[src/rtl/fanin_arbiter_pkg.sv]
// Shared link-element definitions: arbiter FSM encoding and watchdog default.
package fanin_arbiter_pkg;

    typedef enum logic [1:0] {
        aRB_IDLE    = 2'd0,
        aRB_GRANT   = 2'd1,
        aRB_RELEASE = 2'd2
    } fsm_link_arb;

    // Watchdog disabled unless a link element overrides it.
    localparam int unsigned DEFAULT_MAX_HOLD = 0;

endpackage

[src/rtl/fanin_arbiter_rr_pick.sv]
// Combinational round-robin picker: first set request at or after ptr, wrapping.
module rr_pick #(
    parameter int unsigned NUM_PORT  = 4,
    parameter int unsigned WIDTH_SEL = $clog2(NUM_PORT)
) (
    input  logic [NUM_PORT-1:0]  req,
    input  logic [WIDTH_SEL-1:0] ptr,
    output logic                 found_c,
    output logic [WIDTH_SEL-1:0] idx_c
);

    always_comb begin
        int unsigned pos;
        pos     = 0;
        found_c = 1'b0;
        idx_c   = '0;
        for (int unsigned i = 0; i < NUM_PORT; i++) begin
            pos = (32'(ptr) + i) % NUM_PORT;
            if (!found_c && req[WIDTH_SEL'(pos)]) begin
                found_c = 1'b1;
                idx_c   = WIDTH_SEL'(pos);
            end
        end
    end

endmodule

[src/rtl/fanin_arbiter.sv]
// Round-robin owner arbiter for the shared output link of a link element,
// with release broadcast to waiting ports and an optional grant watchdog.
module fanin_arbiter
    import fanin_arbiter_pkg::*;
#(
    parameter int unsigned NUM_PORT   = 4,
    parameter int unsigned WIDTH_SEL  = $clog2(NUM_PORT),
    parameter int unsigned MAX_HOLD   = DEFAULT_MAX_HOLD,
    parameter int unsigned WIDTH_HOLD = 16
) (
    input  logic                 clock,
    input  logic                 reset,
    input  logic [NUM_PORT-1:0]  I_Req,
    input  logic [NUM_PORT-1:0]  I_Trm,
    input  logic                 I_Nack,
    output logic [NUM_PORT-1:0]  O_Grt,
    output logic [NUM_PORT-1:0]  O_Rls,
    output logic [WIDTH_SEL-1:0] O_Sel,
    output logic                 O_Busy,
    output logic                 O_TimeOut
);

    // Expiry is flagged on the edge where the counter steps onto MAX_HOLD.
    localparam bit                    WDOG_ON   = (MAX_HOLD != 0);
    localparam logic [WIDTH_HOLD-1:0] HOLD_LAST = WIDTH_HOLD'((MAX_HOLD == 0) ? 0 : MAX_HOLD - 1);
    localparam logic [WIDTH_SEL-1:0]  LAST_PORT = WIDTH_SEL'(NUM_PORT - 1);

    fsm_link_arb           state_q, state_d;
    logic [WIDTH_SEL-1:0]  ptr_q, ptr_d;
    logic [WIDTH_HOLD-1:0] hold_q, hold_d;
    logic [NUM_PORT-1:0]   grt_d, rls_d;
    logic [WIDTH_SEL-1:0]  sel_d;
    logic                  busy_d, tout_d;

    logic                  pick_found_c;
    logic [WIDTH_SEL-1:0]  pick_idx_c;
    logic                  owner_done_c;
    logic                  expire_c;
    logic [WIDTH_HOLD-1:0] hold_inc_c;

    rr_pick #(
        .NUM_PORT  (NUM_PORT),
        .WIDTH_SEL (WIDTH_SEL)
    ) u_pick (
        .req     (I_Req),
        .ptr     (ptr_q),
        .found_c (pick_found_c),
        .idx_c   (pick_idx_c)
    );

    // Only the owner's lines matter while granted; O_Sel holds the owner index.
    assign owner_done_c = I_Trm[O_Sel] | ~I_Req[O_Sel];
    assign expire_c     = WDOG_ON && !I_Nack && (hold_q == HOLD_LAST);
    assign hold_inc_c   = (&hold_q) ? hold_q : hold_q + WIDTH_HOLD'(1);

    always_comb begin
        state_d = state_q;
        ptr_d   = ptr_q;
        hold_d  = hold_q;
        grt_d   = O_Grt;
        rls_d   = '0;
        sel_d   = O_Sel;
        busy_d  = O_Busy;
        tout_d  = 1'b0;
        case (state_q)
            aRB_IDLE: begin
                if (pick_found_c) begin
                    state_d = aRB_GRANT;
                    grt_d   = NUM_PORT'(1) << pick_idx_c;
                    sel_d   = pick_idx_c;
                    busy_d  = 1'b1;
                end
            end
            aRB_GRANT: begin
                if (!I_Nack) begin
                    hold_d = hold_inc_c;
                end
                if (owner_done_c || expire_c) begin
                    state_d = aRB_RELEASE;
                    grt_d   = '0;
                    busy_d  = 1'b0;
                    rls_d   = ~(NUM_PORT'(1) << O_Sel);
                    tout_d  = expire_c & ~owner_done_c;
                end
            end
            aRB_RELEASE: begin
                // Extra idle cycle lets released ports refresh their match state.
                state_d = aRB_IDLE;
                hold_d  = '0;
                ptr_d   = (O_Sel == LAST_PORT) ? '0 : O_Sel + WIDTH_SEL'(1);
            end
            default: begin
                state_d = aRB_IDLE;
            end
        endcase
    end

    always_ff @(posedge clock) begin
        if (reset) begin
            state_q   <= aRB_IDLE;
            ptr_q     <= '0;
            hold_q    <= '0;
            O_Grt     <= '0;
            O_Rls     <= '0;
            O_Sel     <= '0;
            O_Busy    <= 1'b0;
            O_TimeOut <= 1'b0;
        end else begin
            state_q   <= state_d;
            ptr_q     <= ptr_d;
            hold_q    <= hold_d;
            O_Grt     <= grt_d;
            O_Rls     <= rls_d;
            O_Sel     <= sel_d;
            O_Busy    <= busy_d;
            O_TimeOut <= tout_d;
        end
    end

endmodule

[config.mk]
export PLATFORM = asap7
export DESIGN_NAME = fanin_arbiter
export DESIGN_NICKNAME = d
export VERILOG_FILES = /design/src/rtl/fanin_arbiter_pkg.sv /design/src/rtl/fanin_arbiter_rr_pick.sv /design/src/rtl/fanin_arbiter.sv
export SDC_FILE = /design/constraint.sdc
export NUM_CORES = 1
export LEC_CHECK = 0
export ABC_AREA = 0
export BUFFER_PORTS_ARGS = -buffer_cell BUFx2_ASAP7_75t_R
export CORE_UTILIZATION = 56
export CORNER = BC
export DETAILED_ROUTE_END_ITERATION = 10
export GPL_ROUTABILITY_DRIVEN = 0
export PLACE_DENSITY = 0.84
export SLEW_MARGIN = 20
export SYNTH_ARGS = -nofsm -noshare
export SYNTH_HDL_FRONTEND = slang
export SYNTH_HIERARCHICAL = 1
export SYNTH_MINIMUM_KEEP_SIZE = 0
export SYNTH_SLANG_ARGS = --single-unit
[constraint.sdc]
# times in ps, capacitances in fF
create_clock -name clock -period 344 [get_ports clock]
set_input_delay 86 -clock clock [delete_from_list [all_inputs] [get_ports clock]]
set_output_delay 86 -clock clock [all_outputs]
set_load 1 [all_outputs]
[asap7_excerpts/config.mk]
# From asap7/config.mk (excerpt)
# A value set with ?= is a default, which the design's own settings replace.
export DONT_USE_CELLS          = *x1p*_ASAP7* *xp*_ASAP7*
export DONT_USE_CELLS          += SDF* ICG*
export MIN_ROUTING_LAYER       ?= M2
export MIN_CLK_ROUTING_LAYER   ?= M4
export MAX_ROUTING_LAYER       ?= M7
[asap7_excerpts/tech.lef]
# From asap7/lef/asap7_tech_1x_201209.lef (excerpt)
LAYER M1
  TYPE ROUTING ;
  DIRECTION VERTICAL ;
  PITCH 0.036 ;
  WIDTH 0.018 ;
END M1
LAYER M2
  TYPE ROUTING ;
  DIRECTION HORIZONTAL ;
  WIDTH 0.018 ;
  PITCH 0.045 0.036 ;
END M2
LAYER M3
  TYPE ROUTING ;
  DIRECTION VERTICAL ;
  PITCH 0.036 ;
  WIDTH 0.018 ;
END M3
LAYER M4
  TYPE ROUTING ;
  DIRECTION HORIZONTAL ;
  PITCH 0.048 ;
  WIDTH 0.024 ;
END M4
LAYER M5
  TYPE ROUTING ;
  DIRECTION VERTICAL ;
  PITCH 0.048 ;
  WIDTH 0.024 ;
END M5
LAYER M6
  TYPE ROUTING ;
  DIRECTION HORIZONTAL ;
  PITCH 0.064 ;
  WIDTH 0.032 ;
END M6
LAYER M7
  TYPE ROUTING ;
  DIRECTION VERTICAL ;
  PITCH 0.064 ;
  WIDTH 0.032 ;
  TYPE ROUTING ;
  DIRECTION VERTICAL ;
END M7
# From asap7/lef/asap7sc7p5t_28_R_1x_220121a.lef (excerpt)
SITE asap7sc7p5t
  CLASS CORE ;
  SIZE 0.054 BY 0.270 ;
END asap7sc7p5t
[asap7_excerpts/setRC.tcl]
# From asap7/setRC.tcl (excerpt)
# Resistance in kohm and capacitance in fF, per um of wire. Final timing uses extracted values instead.
set_layer_rc -layer M2 -resistance 4.62311E-02 -capacitance 1.84542E-01
set_layer_rc -layer M3 -resistance 3.63251E-02 -capacitance 1.53955E-01
set_layer_rc -layer M4 -resistance 2.03083E-02 -capacitance 1.89434E-01
set_layer_rc -layer M5 -resistance 1.93005E-02 -capacitance 1.71593E-01
set_layer_rc -layer M6 -resistance 1.18619E-02 -capacitance 1.76146E-01
set_layer_rc -layer M7 -resistance 1.25311E-02 -capacitance 1.47030E-01
set_wire_rc -signal -resistance 3.23151E-02 -capacitance 1.73323E-01
set_wire_rc -clock -resistance 5.13971E-02 -capacitance 1.44549E-01
[asap7_excerpts/cells.lib]
/* Parts of the Liberty data used for synthesis and timing (excerpt, values as in the source). It
   holds, for a selection of cell families, the type with the most instances after synthesis of the
   first run. It also covers part of the worst setup path after layout of the first run. Delay
   tables are given for some arcs of that path. All files have the units and conditions of the
   first. Other cells, attributes and tables are omitted. */
/* asap7/lib/NLDM/asap7sc7p5t_INVBUF_RVT_FF_nldm_220122.lib.gz */
library (asap7sc7p5t_INVBUF_RVT_FF_nldm_211120) {
  delay_model : table_lookup;
  capacitive_load_unit (1,ff);
  leakage_power_unit : "1pW";
  time_unit : "1ps";
  voltage_unit : "1V";
  nom_temperature : 0;
  nom_voltage : 0.77;
  operating_conditions (PVT_0P77V_0C) {
    process : 1;
    temperature : 0;
    voltage : 0.77;
  }
  lu_table_template (delay_template_7x7_x1) {
    variable_1 : input_net_transition;
    variable_2 : total_output_net_capacitance;
  }
  cell (INVx1_ASAP7_75t_R) {
    area : 0.04374;
    leakage_power () {
      value : 32.6162;
    }
    pin (Y) {
      direction : output;
      function : "!A";
    }
    pin (A) {
      direction : input;
      capacitance : 0.683716;
    }
  }
  cell (INVx8_ASAP7_75t_R) {
    area : 0.1458;
    pin (Y) {
      direction : output;
      function : "!A";
      timing () {
        related_pin : "A";
        timing_sense : negative_unate;
        timing_type : combinational;
        cell_rise (delay_template_7x7_x1) {
          index_1 ("5, 10, 20, 40, 80, 160, 320");
          index_2 ("5.76, 11.52, 23.04, 46.08, 92.16, 184.32, 368.64");
          values ( \
            "5.28048, 7.30787, 11.3043, 19.2407, 35.0625, 66.6967, 129.996", \
            "6.68606, 8.97572, 12.9183, 20.9408, 36.749, 68.373, 131.627", \
            "8.6711, 11.6708, 16.4188, 24.4003, 40.1267, 71.7103, 134.922", \
            "11.428, 15.3896, 21.6578, 31.1134, 47.2568, 78.7504, 142.284", \
            "15.2648, 20.6938, 28.9572, 41.5859, 60.7764, 92.5831, 155.666", \
            "20.8922, 27.9583, 39.0621, 55.9863, 81.3736, 119.553, 183.224", \
            "29.3425, 38.6881, 53.3725, 75.8073, 109.883, 160.739, 237.3" \
          );
        }
      }
    }
    pin (A) {
      direction : input;
      capacitance : 5.12139;
    }
  }
}
/* asap7/lib/NLDM/asap7sc7p5t_OA_RVT_FF_nldm_211120.lib.gz */
library (asap7sc7p5t_OA_RVT_FF_nldm_211120) {
  cell (OA211x2_ASAP7_75t_R) {
    area : 0.11664;
    leakage_power () {
      value : 109.87;
    }
    pin (Y) {
      direction : output;
      function : "(A1 * B * C) + (A2 * B * C)";
    }
    pin (A1) {
      direction : input;
      capacitance : 0.541166;
    }
    pin (A2) {
      direction : input;
      capacitance : 0.570419;
    }
    pin (B) {
      direction : input;
      capacitance : 0.437017;
    }
    pin (C) {
      direction : input;
      capacitance : 0.447261;
    }
  }
}
/* asap7/lib/NLDM/asap7sc7p5t_SIMPLE_RVT_FF_nldm_211120.lib.gz */
library (asap7sc7p5t_SIMPLE_RVT_FF_nldm_250407) {
  cell (AND3x1_ASAP7_75t_R) {
    area : 0.08748;
    cell_leakage_power : 64.4823;
    leakage_power () {
      value : 64.4823;
    }
    pin (Y) {
      direction : output;
      function : "(A * B * C)";
    }
    pin (A) {
      direction : input;
      capacitance : 0.653322;
    }
    pin (B) {
      direction : input;
      capacitance : 0.612447;
    }
    pin (C) {
      direction : input;
      capacitance : 0.645417;
    }
  }
  cell (OR3x1_ASAP7_75t_R) {
    area : 0.08748;
    cell_leakage_power : 72.8067;
    leakage_power () {
      value : 72.8067;
    }
    pin (Y) {
      direction : output;
      function : "(A) + (B) + (C)";
    }
    pin (A) {
      direction : input;
      capacitance : 0.653695;
    }
    pin (B) {
      direction : input;
      capacitance : 0.613187;
    }
    pin (C) {
      direction : input;
      capacitance : 0.646268;
    }
  }
}
/* asap7/lib/NLDM/asap7sc7p5t_SEQ_RVT_FF_nldm_220123.lib */
library (asap7sc7p5t_SEQ_RVT_FF_nldm_220123) {
  lu_table_template (delay_template_7x7) {
    variable_1 : input_net_transition;
    variable_2 : total_output_net_capacitance;
  }
  cell (DFFHQNx1_ASAP7_75t_R) {
    area : 0.2916;
    leakage_power () {
      value : 150.698;
    }
    pin (QN) {
      direction : output;
      function : "IQN";
      timing () {
        related_pin : "CLK";
        timing_sense : non_unate;
        timing_type : rising_edge;
        cell_fall (delay_template_7x7) {
          index_1 ("5, 10, 20, 40, 80, 160, 320");
          index_2 ("0.72, 1.44, 2.88, 5.76, 11.52, 23.04, 46.08");
          values ( \
            "32.221, 35.789, 41.5655, 50.4255, 65.2031, 92.4605, 145.878", \
            "33.746, 37.3171, 43.095, 51.954, 66.7169, 93.9906, 147.409", \
            "36.461, 40.0331, 45.8049, 54.6668, 69.46, 96.7046, 150.123", \
            "40.3932, 43.9543, 49.7248, 58.5865, 73.3693, 100.627, 154.045", \
            "45.564, 49.1282, 54.8955, 63.7651, 78.5317, 105.809, 159.231", \
            "52.3004, 55.8437, 61.6145, 70.4879, 85.2735, 112.537, 165.966", \
            "60.604, 64.1543, 69.9242, 78.7897, 93.5819, 120.861, 174.31" \
          );
        }
      }
    }
    pin (CLK) {
      direction : input;
      capacitance : 0.52201;
    }
    pin (D) {
      direction : input;
      capacitance : 0.62135;
    }
    ff (IQN,IQNN) {
      clocked_on : "CLK";
      next_state : "!D";
    }
  }
}
=== Word level (Yosys, flattened, before mapping) ===
Index checks and enable logic that the tools add are counted.

* Add/subtract/negate cells: 4
* $lt $le $gt $ge: 5
* Equal/unequal tests: 5
* Shifts and indexed selects: 2
* Mux-type cells: 30
* Bitwise gates (word level): 5
* Reductions and logical operators: 12

{| class="wikitable"
|+ Operators with widths
! operator !! number
|-
| $lt 2x3->1 const B || 5
|-
| $mux 2 || 7
|-
| $bmux 1 s2 || 6
|-
| $mux 1 || 12
|-
| $mux 4 || 2
|-
| $pmux 4 s2 || 1
|-
| $shl 1x2->4 const A || 2
|-
| $add 2x1->2 const B || 2
|-
| $add 2x2->2 const B || 2
|-
| $eq 2x2->1 const B || 2
|-
| $ne 2x2->1 const B || 2
|-
| $not 4->4 || 1
|-
| $pmux 2 s2 || 1
|-
| $reduce_and 2->1 || 2
|-
| $logic_and 1x1->1 || 3
|-
| $logic_not 1->1 || 3
|-
| $not 1->1 || 3
|-
| $reduce_and 3->1 || 1
|-
| $reduce_or 3->1 || 1
|-
| $eq 2x1->1 const B || 1
|-
| $logic_not 2->1 || 1
|-
| $pmux 1 s2 || 1
|-
| $reduce_bool 2->1 || 1
|-
| $or 1x1->1 || 1
|}

* Flip-flop bits (word level): 15
* Input bits: 11
* Output and inout port bits: 12
* Word-level logic and storage cells: 69

=== Longest topological paths before layout ===
Gate-level depths: netlist of the first run.

* Word-level depth: 15
* Mapped depth: 8
* Mapped depth without buffers: 8

=== Modules after synthesis ===
The synthesis of the first run kept the hierarchy.

{| class="wikitable"
|+ Modules (own cells, without submodules)
! module !! times used !! cells an instance !! area an instance (um^2)
|-
| fanin_arbiter || 1 || 83 || 9.783
|-
| rr_pick || 1 || 15 || 1.400
|}

=== Worst setup path before layout of the first run ===
Ideal clock, no wire load.

* Path kind: input to register
* From: input port I_Req[2]
* To: register O_Grt[3]
* Library setup time: 10.1 ps
* Arrival: 191.0 ps
* Data required time: 333.9 ps
* Slack: 142.9 ps
* Stages: 4
* Cell sequence: OR4x1 AND3x1 AND2x2 AO33x2

* Word-level cells in the longest chain between the ends: 15
* Elaborated cells on any way between the ends: 32

{| class="wikitable"
|+ RTL lines
! item !! RTL line !! source
|-
| from (decl) || fanin_arbiter.sv:13 || <nowiki>input logic [NUM_PORT-1:0] I_Req,</nowiki>
|-
| $bmux 1 s2 || fanin_arbiter_rr_pick.sv:19 || <nowiki>if (!found_c && req[WIDTH_SEL'(pos)]) begin</nowiki>
|-
| $mux 1 (implied by the code) || fanin_arbiter_rr_pick.sv:19 ||
|-
| $mux 1 || fanin_arbiter_rr_pick.sv:19 ||
|-
| $logic_not 1->1 || fanin_arbiter_rr_pick.sv:19 ||
|-
| $logic_and 1x1->1 || fanin_arbiter_rr_pick.sv:19 ||
|-
| $mux 1 || fanin_arbiter_rr_pick.sv:19 ||
|-
| $logic_not 1->1 || fanin_arbiter_rr_pick.sv:19 ||
|-
| $logic_and 1x1->1 || fanin_arbiter_rr_pick.sv:19 ||
|-
| $mux 1 || fanin_arbiter_rr_pick.sv:19 ||
|-
| $logic_not 1->1 || fanin_arbiter_rr_pick.sv:19 ||
|-
| $logic_and 1x1->1 || fanin_arbiter_rr_pick.sv:19 ||
|-
| $mux 2 || fanin_arbiter_rr_pick.sv:19 ||
|-
| $shl 1x2->4 || fanin_arbiter.sv:69 || <nowiki>grt_d = NUM_PORT'(1) << pick_idx_c;</nowiki>
|-
| $mux 4 || fanin_arbiter.sv:67 || <nowiki>if (pick_found_c) begin</nowiki>
|-
| $pmux 4 s2 || fanin_arbiter.sv:65 || <nowiki>case (state_q)</nowiki>
|-
| to (signal assigned) || fanin_arbiter.sv:112 || <nowiki>O_Grt <= grt_d;</nowiki>
|-
| to (decl) || fanin_arbiter.sv:16 || <nowiki>output logic [NUM_PORT-1:0] O_Grt,</nowiki>
|}

Parallel ways exist; a longest one is shown, timed or not. The select of a mux whose other input is x is not followed.
A chain may end at the register's enable or synchronous reset.

=== Final worst setup path of the first run ===
* From: register O_Sel[0]
* To: output port O_Sel[0]

{| class="wikitable"
|+ RTL lines
! item !! RTL line !! source
|-
| from (decl) || fanin_arbiter.sv:18 || <nowiki>output logic [WIDTH_SEL-1:0] O_Sel,</nowiki>
|-
| from (signal assigned) || fanin_arbiter.sv:114 || <nowiki>O_Sel <= sel_d;</nowiki>
|}

No word-level cell between the ends.

=== The excerpt's cells in the synthesized netlist of the first run ===
{| class="wikitable"
|+ Cells by type
! cell !! number !! total area (um^2)
|-
| INVx1 || 28 || 1.225
|-
| DFFHQNx1 || 15 || 4.374
|-
| OA211x2 || 10 || 1.166
|-
| AND3x1 || 7 || 0.612
|-
| OR3x1 || 7 || 0.612
|-
| INVx8 || 1 || 0.146
|-
| other types (16) || 30 || 3.047
|-
| all cells || 98 || 11.183
|}

=== Worst setup path after layout of the first run, arc by arc ===
With extracted wires. A load is pins plus wire; the timer also models wire resistance, so a delay can differ from the table's value at that load.

* Path kind: register to output
* Launch clock arrival: 32.1 ps

{| class="wikitable"
|+ Arcs
! cell !! pins !! edge in and out !! wire delay to the input (ps) !! input slew (ps) !! load (fF) !! cell delay (ps)
|-
| DFFHQNx1 || CLK->QN || rise->fall || 0.0 || 21.7 || 9.97 || 64.9
|-
| INVx8 || A->Y || fall->rise || 1.9 || 62.3 || 4.47 || 12.4
|-
| BUFx2 || A->Y || rise->rise || 0.2 || 15.2 || 1.10 || 15.2
|}

* Arrival: 126.8 ps
* Data required time: 258.0 ps
* Slack: 131.2 ps

==> metrics.yaml, run 1 <==
worst_setup_path:
  end_kind: "output port"
  path_class: "reg -> out"
  crit_fanout: 7
  arrival_ps: 127
  critPathLaunchType: "flop"
  crit_required_ps: 258
drt:
  viasPerCell: 5.596
  first_pass_iters: 2
  wl_per_cell_um: 1.305
  routed_wl_um: 197
  first_iter_violations: 10
  ant_nets: 0
  drc: 0
  route.vias.total: 845
logic_synthesis:
  synthTopCellsByArea: "DFFHQNx1 39%, INVx1 11%, OA211x2 10%, AND3x1 5.5%, OR3x1 5.5%"
  yosysUniqueCellTypes: 22
  syn_nets: 109
  synth_area_leader_cell: "DFFHQNx1"
  ys_seq_elements: 15
  syn-instance-count: 98
  synth_warnings: 33
  syn_area_um2: 11.18
  seq_area_frac_synth_pct: 39.11
  syn_avg_cell_area_um2: 0.1141
  yosysTopAreaCellShare_pct: 39.11
flow_run:
  cap_violations: 0
clock_network:
  cts_made_buffers: 3
  cts-root-buf: "BUFx2"
  holdBufCountCts: 0
  clkTransAtPathRegs_ps: 23
  clock_sink_count: 15
  cts_max_path_buffers: 2
  htree_levels: 1
  postCtsSetupRepairBufs: 0
  cts_tree: "done"
  ctsResizeCount: 0
  clock_latency_ps: 33
die:
  die_h_um: 6.468
  coreArea_um2: 19.13
  num_rows: 16
  fp.dieArea_um2: 41.84
  initial_core_util_pct: 58.46
  die_width_um: 6.468
  ios: 23
sta:
  worstMarginPinSlew_ps: 69.52
  skew_ps: 2.635
  maxSlewViolCount: 0
  slew_headroom_pct: 78.27
  fin_tns_setup_ps: 0
  rsz0062_at_grt: "false"
  period_needed_ps: 212.8
  report.final.setup_viol: 0
  timing.final.crit_share_pct: 61.86
  fmax_ghz: 4.699
  hold_viol: 0
layout:
  utilization_pct: 72.48
  nNetsFinal: 131
  drive_gt1_share_pct: 36.13
  area_delta_synth_final_pct: 23.99
  final_cell_area_um2: 13.87
  antennaDiodeCount: 0
placement:
  placed_cell_area_um2: 13.21
  io_buffers: 20
  dp_hpwl_um: 154.4
global_routing:
  grt_pass1_vias: 871
  grt_overflow_total: 0
  grt_pass1_wl_um: 333
  gr-usage-all-layers_pct: 6.170
  grt_max_degree: 11
power:
  max-vdd-ir-drop_uv: 5404
  powerDensity_nw_per_um2: 17480
  power.leakage_nw: 8.463
hold_path:
  hold_class: "reg -> reg"
outcome:
  status: "complete, no violations"
==> metal layers <==
layer	track usage [%]	routed length (µm)	vias to the layer above	share of wire, %
M7	0	0	-	0
M6	0	0	0	0
M5	2.254	7	0	3.6
M4	2.800	18	12	9.1
M3	13.86	102	47	52
M2	11.02	68	426	35
M1	-	-	360	-
==> flip-flops by register name, indices dropped and copies added (netlist names) <==
name,count
O_Busy,1
O_Grt,4
O_Rls,4
O_Sel,2
ptr_q,2
state_q,2
==> per-stage QoR <==
step	hold slack [ps]	power, mW	setup slack, ps	cells
2_1_floorplan	50.82	0.1565	142.9	98
3_3_place_gp	51.33	0.1692	118.0	147
3_5_place_dp	51.24	0.1702	117.4	147
4_1_cts	52.70	0.2422	131.7	151
5_1_grt	53.85	0.2479	127.4	151
6_report	52.91	0.2423	131.2	151
==> area by class of cell <==
type	instances	area [µm²]
Timing Repair Buffer	20	1.458
Sequential cell	15	4.374
Fill cell	110	5.263
Tie cell	1	0.04374
Clock buffer	4	0.6561
Multi-Input combinational cell	49	4.972
Tap cell	32	0.9331
Inverter	30	1.429
==> kinds of logic (layout without fill, tap and decap cells) <==
group | after synthesis | count (layout) | synth area share [%]
DFF | 15 | 15 | 39.11
xor gates and xnor gates | 1 | 1 | 1.434
and+or+nand+nor | 25 | 25 | 19.69
buffers and inverters | 33 | 54 | 16.04
AOI/OAI and AO/OA | 23 | 23 | 23.34
other | 1 | 1 | 0.3911
==> final timing paths <==
kind                                            start               endpoint  slack (ps)  cells after the start
worst max register to register  ptr_q[1]$_SDFFE_PP0P_  O_Sel[1]$_SDFFE_PP0P_         168                      7
worst min-delay path              O_Busy$_SDFFE_PP0P_    O_Busy$_SDFFE_PP0P_          53                      2
worst min register to register    O_Busy$_SDFFE_PP0P_    O_Busy$_SDFFE_PP0P_          53                      2
worst max-delay path            O_Sel[0]$_SDFFE_PP0P_               O_Sel[0]         131                      2
==> critical path: stages (launching register included) <==
cell and delay (ps):
DFFHQNx1 65, INVx8 12, BUFx2 15
==> Yosys cell counts (all sizes together) <==
cell and instances:
AO21 4, DFFHQN 15, OA211 10, AO32 4, AND2 2, OR4 1
BUF 3, OAI21 2, XOR2 1, INV 30, OR3 7, AOI21 2
OR2 2, NAND2 4, AND3 7, TIELO 1, AO33 1, NOR2 2
==> where the power goes <==
part / internal, mW / total, mW / switching (mW) / leakage [nW]
Sequential: 0.0839 / 0.0943 / 0.0104 / 2.44
Combinational: 0.0376 / 0.0736 / 0.0359 / 5.44
Clock: 0.0503 / 0.0745 / 0.0242 / 0.587
==> cells in the final DEF (no fill, tap or decap), drive strengths merged, types with 2 or more instances in the layout <==
cell     n
OAI21    2
AND3     7
OR3      7
AND2     2
AOI21    2
NAND2    4
OR2      2
BUF     24
DFFHQN  15
OA211   10
INV     30
AO21     4
AO32     4
NOR2     2
Power figures use the tool's default switching activity.
==> inputs of run 2 (changes only) <==
CORE_UTILIZATION = 52   (was 56)
PLACE_DENSITY = 0.79   (was 0.84)
clock period = 220 ps   (was 344 ps; I/O delays follow)
==> run 2 against run 1 <==
Core utilization shrank 4.4 points. Sequential share of layout area is 0.85 points higher. Combinational power rose by 56%. Final cell count stayed put. Wire length is 0.51% lower. Sequential power grew 56%. Critical path depth stayed put. First-iteration DRC count increased by 80%. Largest cell class unchanged. Largest power group unchanged. Highest routed layer unchanged.
==> metrics.yaml, run 2 (same netlist as run 1, synthesis figures left out) <==
global_routing:
  grt_pass1_vias: 855
  grt_overflow_total: 0
  grt_max_degree: 9
  gr-usage-all-layers_pct: 5.971
  grt_pass1_wl_um: 331
die:
  die_width_um: 6.637
  ios: 23
  num_rows: 16
  coreArea_um2: 19.83
  die_h_um: 6.637
  fp.dieArea_um2: 44.05
  initial_core_util_pct: 56.40
clock_network:
  clock_sink_count: 15
  cts_made_buffers: 3
  postCtsSetupRepairBufs: 0
  clkTransAtPathRegs_ps: 19
  cts-root-buf: "BUFx2"
  htree_levels: 1
  clock_latency_ps: 31
  cts_tree: "done"
  cts_max_path_buffers: 2
  ctsResizeCount: 0
  holdBufCountCts: 0
worst_setup_path:
  crit_required_ps: 165
  end_kind: "output port"
  crit_path_cell_trace: "INVx8, BUFx2"
  cp_top_family: "flip-flops"
  worst-path-stages: 2
  arrival_ps: 125
  path_class: "reg -> out"
  max_stage_delay_ps: 64
  crit_fanout: 7
  critPathSlowestCell: "DFFHQNx1"
  rr_worst_depth: 7
  critPathLaunchType: "flop"
  crit_buf_inv: 2
drt:
  routed_wl_um: 196
  viasPerCell: 5.815
  first_pass_iters: 4
  first_iter_violations: 18
  drc: 0
  ant_nets: 0
  route.vias.total: 878
  wl_per_cell_um: 1.298
layout:
  reg_top3: "O_Grt: 4 flops, O_Rls: 4 flops"
  multi_input_comb_area_um2: 4.972
  final_cell_mix: "28 x INVx1, 24 x BUFx2, 15 x DFFHQNx1, 10 x OA211x2"
  drive_gt1_share_pct: 36.13
  antennaDiodeCount: 0
  final_cell_area_um2: 13.50
  nNetsFinal: 131
  final_common_cell: "INVx1"
  area_delta_synth_final_pct: 20.73
  ff_latch_area_um2: 4.374
  fill_cells: 114
sta:
  rsz0062_at_grt: "false"
  hold_viol: 0
  maxSlewViolCount: 0
  skew_ps: 2.070
  fmax_ghz: 5.546
  fin_tns_setup_ps: 0
  report.final.setup_viol: 0
  timing.final.crit_share_pct: 81.96
  worstMarginPinSlew_ps: 69.78
  period_needed_ps: 180.3
  slew_headroom_pct: 78.19
power:
  power.leakage_nw: 8.050
  powerDensity_nw_per_um2: 23630
  max-vdd-ir-drop_uv: 6535
outcome:
  status: "complete, no violations"
placement:
  placed_cell_area_um2: 13.21
  io_buffers: 20
  dp_hpwl_um: 156.1
flow_run:
  cap_violations: 0
hold_path:
  hold_class: "in -> reg"
  whs_path_depth: 3
==> run 2: cell count changes in the layout (fill, tap and decap cells not counted) <==
| cell | previous run | this run |
|---|---|---|
| BUFx24 | 1 | 0 |
| BUFx2 | 23 | 24 |
==> run 2: metrics by stage <==
step	std cells	util, %	setup slack [ps]	power [mW]	hold WS (ps)
2_1_floorplan	98	-	47.96	0.2447	50.82
6_report	151	68.09	39.69	0.3190	47.97
4_1_cts	151	68.09	39.77	0.3200	47.70
5_1_grt	151	68.09	35.49	0.3301	48.50
3_5_place_dp	147	66.62	25.30	0.2664	51.90
3_3_place_gp	147	66.62	24.69	0.2655	51.33
==> run 2: power by group <==
group | internal, mW | switching (mW)
clock | 0.0242 | 0.0323
sequential | 0.131 | 0.0157
combinational | 0.0589 | 0.0565
total | 0.215 | 0.104
==> run 2: path summary, 6_finish.rpt <==
path	from	to	slack, ps
worst max register to register	ptr_q[1]$_SDFFE_PP0P_	O_Sel[1]$_SDFFE_PP0P_	46
worst min register to register	O_Busy$_SDFFE_PP0P_	O_Busy$_SDFFE_PP0P_	52
worst min-delay path	reset	O_Grt[3]$_SDFFE_PP0P_	48
worst max-delay path	O_Sel[0]$_SDFFE_PP0P_	O_Sel[0]	40
==> run 2: per-layer routing <==
| layer | vias up | routed length, µm | global-route usage, % | share of wire (%) |
|---|---|---|---|---|
| M7 | - | 0 | 0 | 0 |
| M6 | 0 | 0 | 0 | 0 |
| M5 | 0 | 12 | 3.514 | 6.1 |
| M4 | 17 | 23 | 2.157 | 12 |
| M3 | 65 | 94 | 12.65 | 48 |
| M2 | 436 | 65 | 10.90 | 33 |
| M1 | 360 | - | - | - |
==> run 2: final cells by class <==
| type | count | share of cell area (%) |
|---|---|---|
| Multi-Input combinational cell | 49 | 36.82 |
| Sequential cell | 15 | 32.40 |
| Timing Repair Buffer | 20 | 10.80 |
| Inverter | 30 | 10.58 |
| Tap cell | 32 | 6.911 |
| Clock buffer | 4 | 2.160 |
| Tie cell | 1 | 0.3240 |
==> run 2: worst register-to-register path, delay by kind of cell, from the launching register on <==
family | cells | stage delay (ps)
AO/OA/AOI/OAI | 3 | 62
buffers and inverters | 2 | 35
flip-flops | 1 | 38
AND/OR/NAND/NOR | 2 | 35
==> inputs of run 3 (changes only) <==
CORE_UTILIZATION = 47   (was 52)
PLACE_DENSITY = 0.76   (was 0.79)
clock period = 150 ps   (was 220 ps; I/O delays follow)
==> run 3 against run 2 <==
The flow now finishes with violations (setup timing). Critical path depth increased by 6. Non-clock buffer count increased by 18. Wire length increased by 13%. Critical endpoint is now O_Sel[1]$_SDFFE_PP0P_. Largest cell class unchanged.
==> metrics.yaml, run 3 (same netlist as run 1, synthesis figures left out) <==
clock_network:
  clock_sink_count: 15
  htree_levels: 1
  cts_tree: "done"
  cts-root-buf: "BUFx2"
  cts_max_path_buffers: 2
  clkTransAtPathRegs_ps: 19
  clock_latency_ps: 31
  cts_made_buffers: 3
sta:
  rsz0062_at_grt: "true"
  fmax_ghz: 6.144
  slew_headroom_pct: 90.38
  worstMarginPinSlew_ps: 30.78
  timing.final.crit_share_pct: 108.5
  skew_ps: 1.694
  fin_ws_ps: -12.76
  hold_viol: 0
  whs_ps: 35.22
  maxSlewViolCount: 0
  period_needed_ps: 162.8
  report.final.setup_viol: 12
global_routing:
  grt_max_degree: 9
  grt_overflow_total: 0
  gr-usage-all-layers_pct: 5.970
  grt_pass1_wl_um: 372
  grt_pass1_vias: 936
power:
  max-vdd-ir-drop_uv: 9859
  power.leakage_nw: 9.900
  power_uw: 529.5
  powerDensity_nw_per_um2: 34460
die:
  ios: 23
  die_h_um: 6.877
  num_rows: 17
  fp.dieArea_um2: 47.29
  die_width_um: 6.877
  coreArea_um2: 22.06
  initial_core_util_pct: 50.69
layout:
  area_delta_synth_final_pct: 37.42
  final_cell_mix: "27 x INVx1, 22 x BUFx2, 17 x BUFx3, 15 x DFFHQNx1, 10 x OA211x2"
  drive_gt1_share_pct: 45.99
  final_common_cell: "INVx1"
  fill_cells: 123
  reg_top3: "O_Grt: 4 flops, O_Rls: 4 flops"
  nNetsFinal: 149
  antennaDiodeCount: 0
worst_setup_path:
  end_kind: "flop"
  rr_worst_depth: 8
  critPathLaunchType: "flop"
  crit_required_ps: 175
  arrival_ps: 187
  crit_fanout: 3
  path_class: "reg -> reg"
drt:
  ant_nets: 0
  drc: 0
  route.vias.total: 940
  viasPerCell: 5.497
  routed_wl_um: 221
  wl_per_cell_um: 1.292
  first_iter_violations: 10
  first_pass_iters: 2
placement:
  dp_hpwl_um: 172
  io_buffers: 20
outcome:
  status: "complete, but fails checks"
  violations: "setup timing"
flow_run:
  cap_violations: 0
hold_path:
  hold_class: "in -> reg"
  whs_path_depth: 3
-- run 3: cell types whose count changed in the layout (fill, tap and decap cells not counted) --
cell,delta
AND3x2,+1
INVx1,-1
BUFx3,+17
AND3x1,-1
BUFx2,-2
INVx2,+1
BUFx6f,+3
-- run 3: where the power goes --
part | switching [mW] | internal (mW) | total (mW)
Combinational | 0.107 | 0.134 | 0.240
Sequential | 0.0133 | 0.193 | 0.206
Clock | 0.0478 | 0.0356 | 0.0833
-- run 3: cell type report --
class / count / area [µm²] / area share (%)
clock buffer: 4 / 0.2916 / 1.898
tap: 34 / 0.9914 / 6.452
sequential: 15 / 4.374 / 28.46
inverter: 30 / 1.443 / 9.393
tie: 1 / 0.04374 / 0.2846
timing repair buffer: 38 / 3.237 / 21.06
multi-input combinational: 49 / 4.986 / 32.45
-- run 3: what timing repair did --
item | in CTS | in global routing
gates resized for setup | 5 | 1
setup buffers | 5 | 1
setup endpoints to repair | 11 | 12
gates cloned | 0 | 0
pin swaps | 6 | 5
hold buffers | 0 | 0
-- run 3: per-stage QoR --
stage          area (µm²)  cells  utilization [%]  worst slack [ps]  TNS, ps
2_1_floorplan       11.20     98                -            -16.43   -33.47
3_3_place_gp        14.48    162            65.63            -17.08   -93.22
3_5_place_dp        14.48    162            65.63            -18.68   -98.68
4_1_cts             15.35    171            69.60            -12.95   -34.59
5_1_grt             15.37    171            69.66            -18.23   -77.20
6_report            15.37    171            69.66            -12.76   -37.02
-- run 3: worst paths after layout --
path / start / end / slack [ps]
setup / recovery: ptr_q[0]$_SDFFE_PP0P_ / O_Sel[1]$_SDFFE_PP0P_ / -13
hold / removal: I_Req[0] / O_Grt[1]$_SDFFE_PP0P_ / 35
setup reg to reg: ptr_q[0]$_SDFFE_PP0P_ / O_Sel[1]$_SDFFE_PP0P_ / -13
hold reg to reg: O_Sel[0]$_SDFFE_PP0P_ / ptr_q[0]$_SDFFE_PP0P_ / 51
-- run 3: critical path, cell delays in order, from the launching register on --
cell and delay (ps):
DFFHQNx1 37, INVx1 12, INVx2 9, OR3x1 20
OA211x2 27, AOI21x1 15, INVx2 9, NAND2x1 7
OA211x2 19
-- run 3: metal layers --
metal	vias up	GRT usage, %	wire length, µm
M1	396	-	-
M2	479	11.83	83
M3	53	12.31	110
M4	12	2.316	18
M5	0	2.539	8
M6	0	0	0
M7	-	0	0
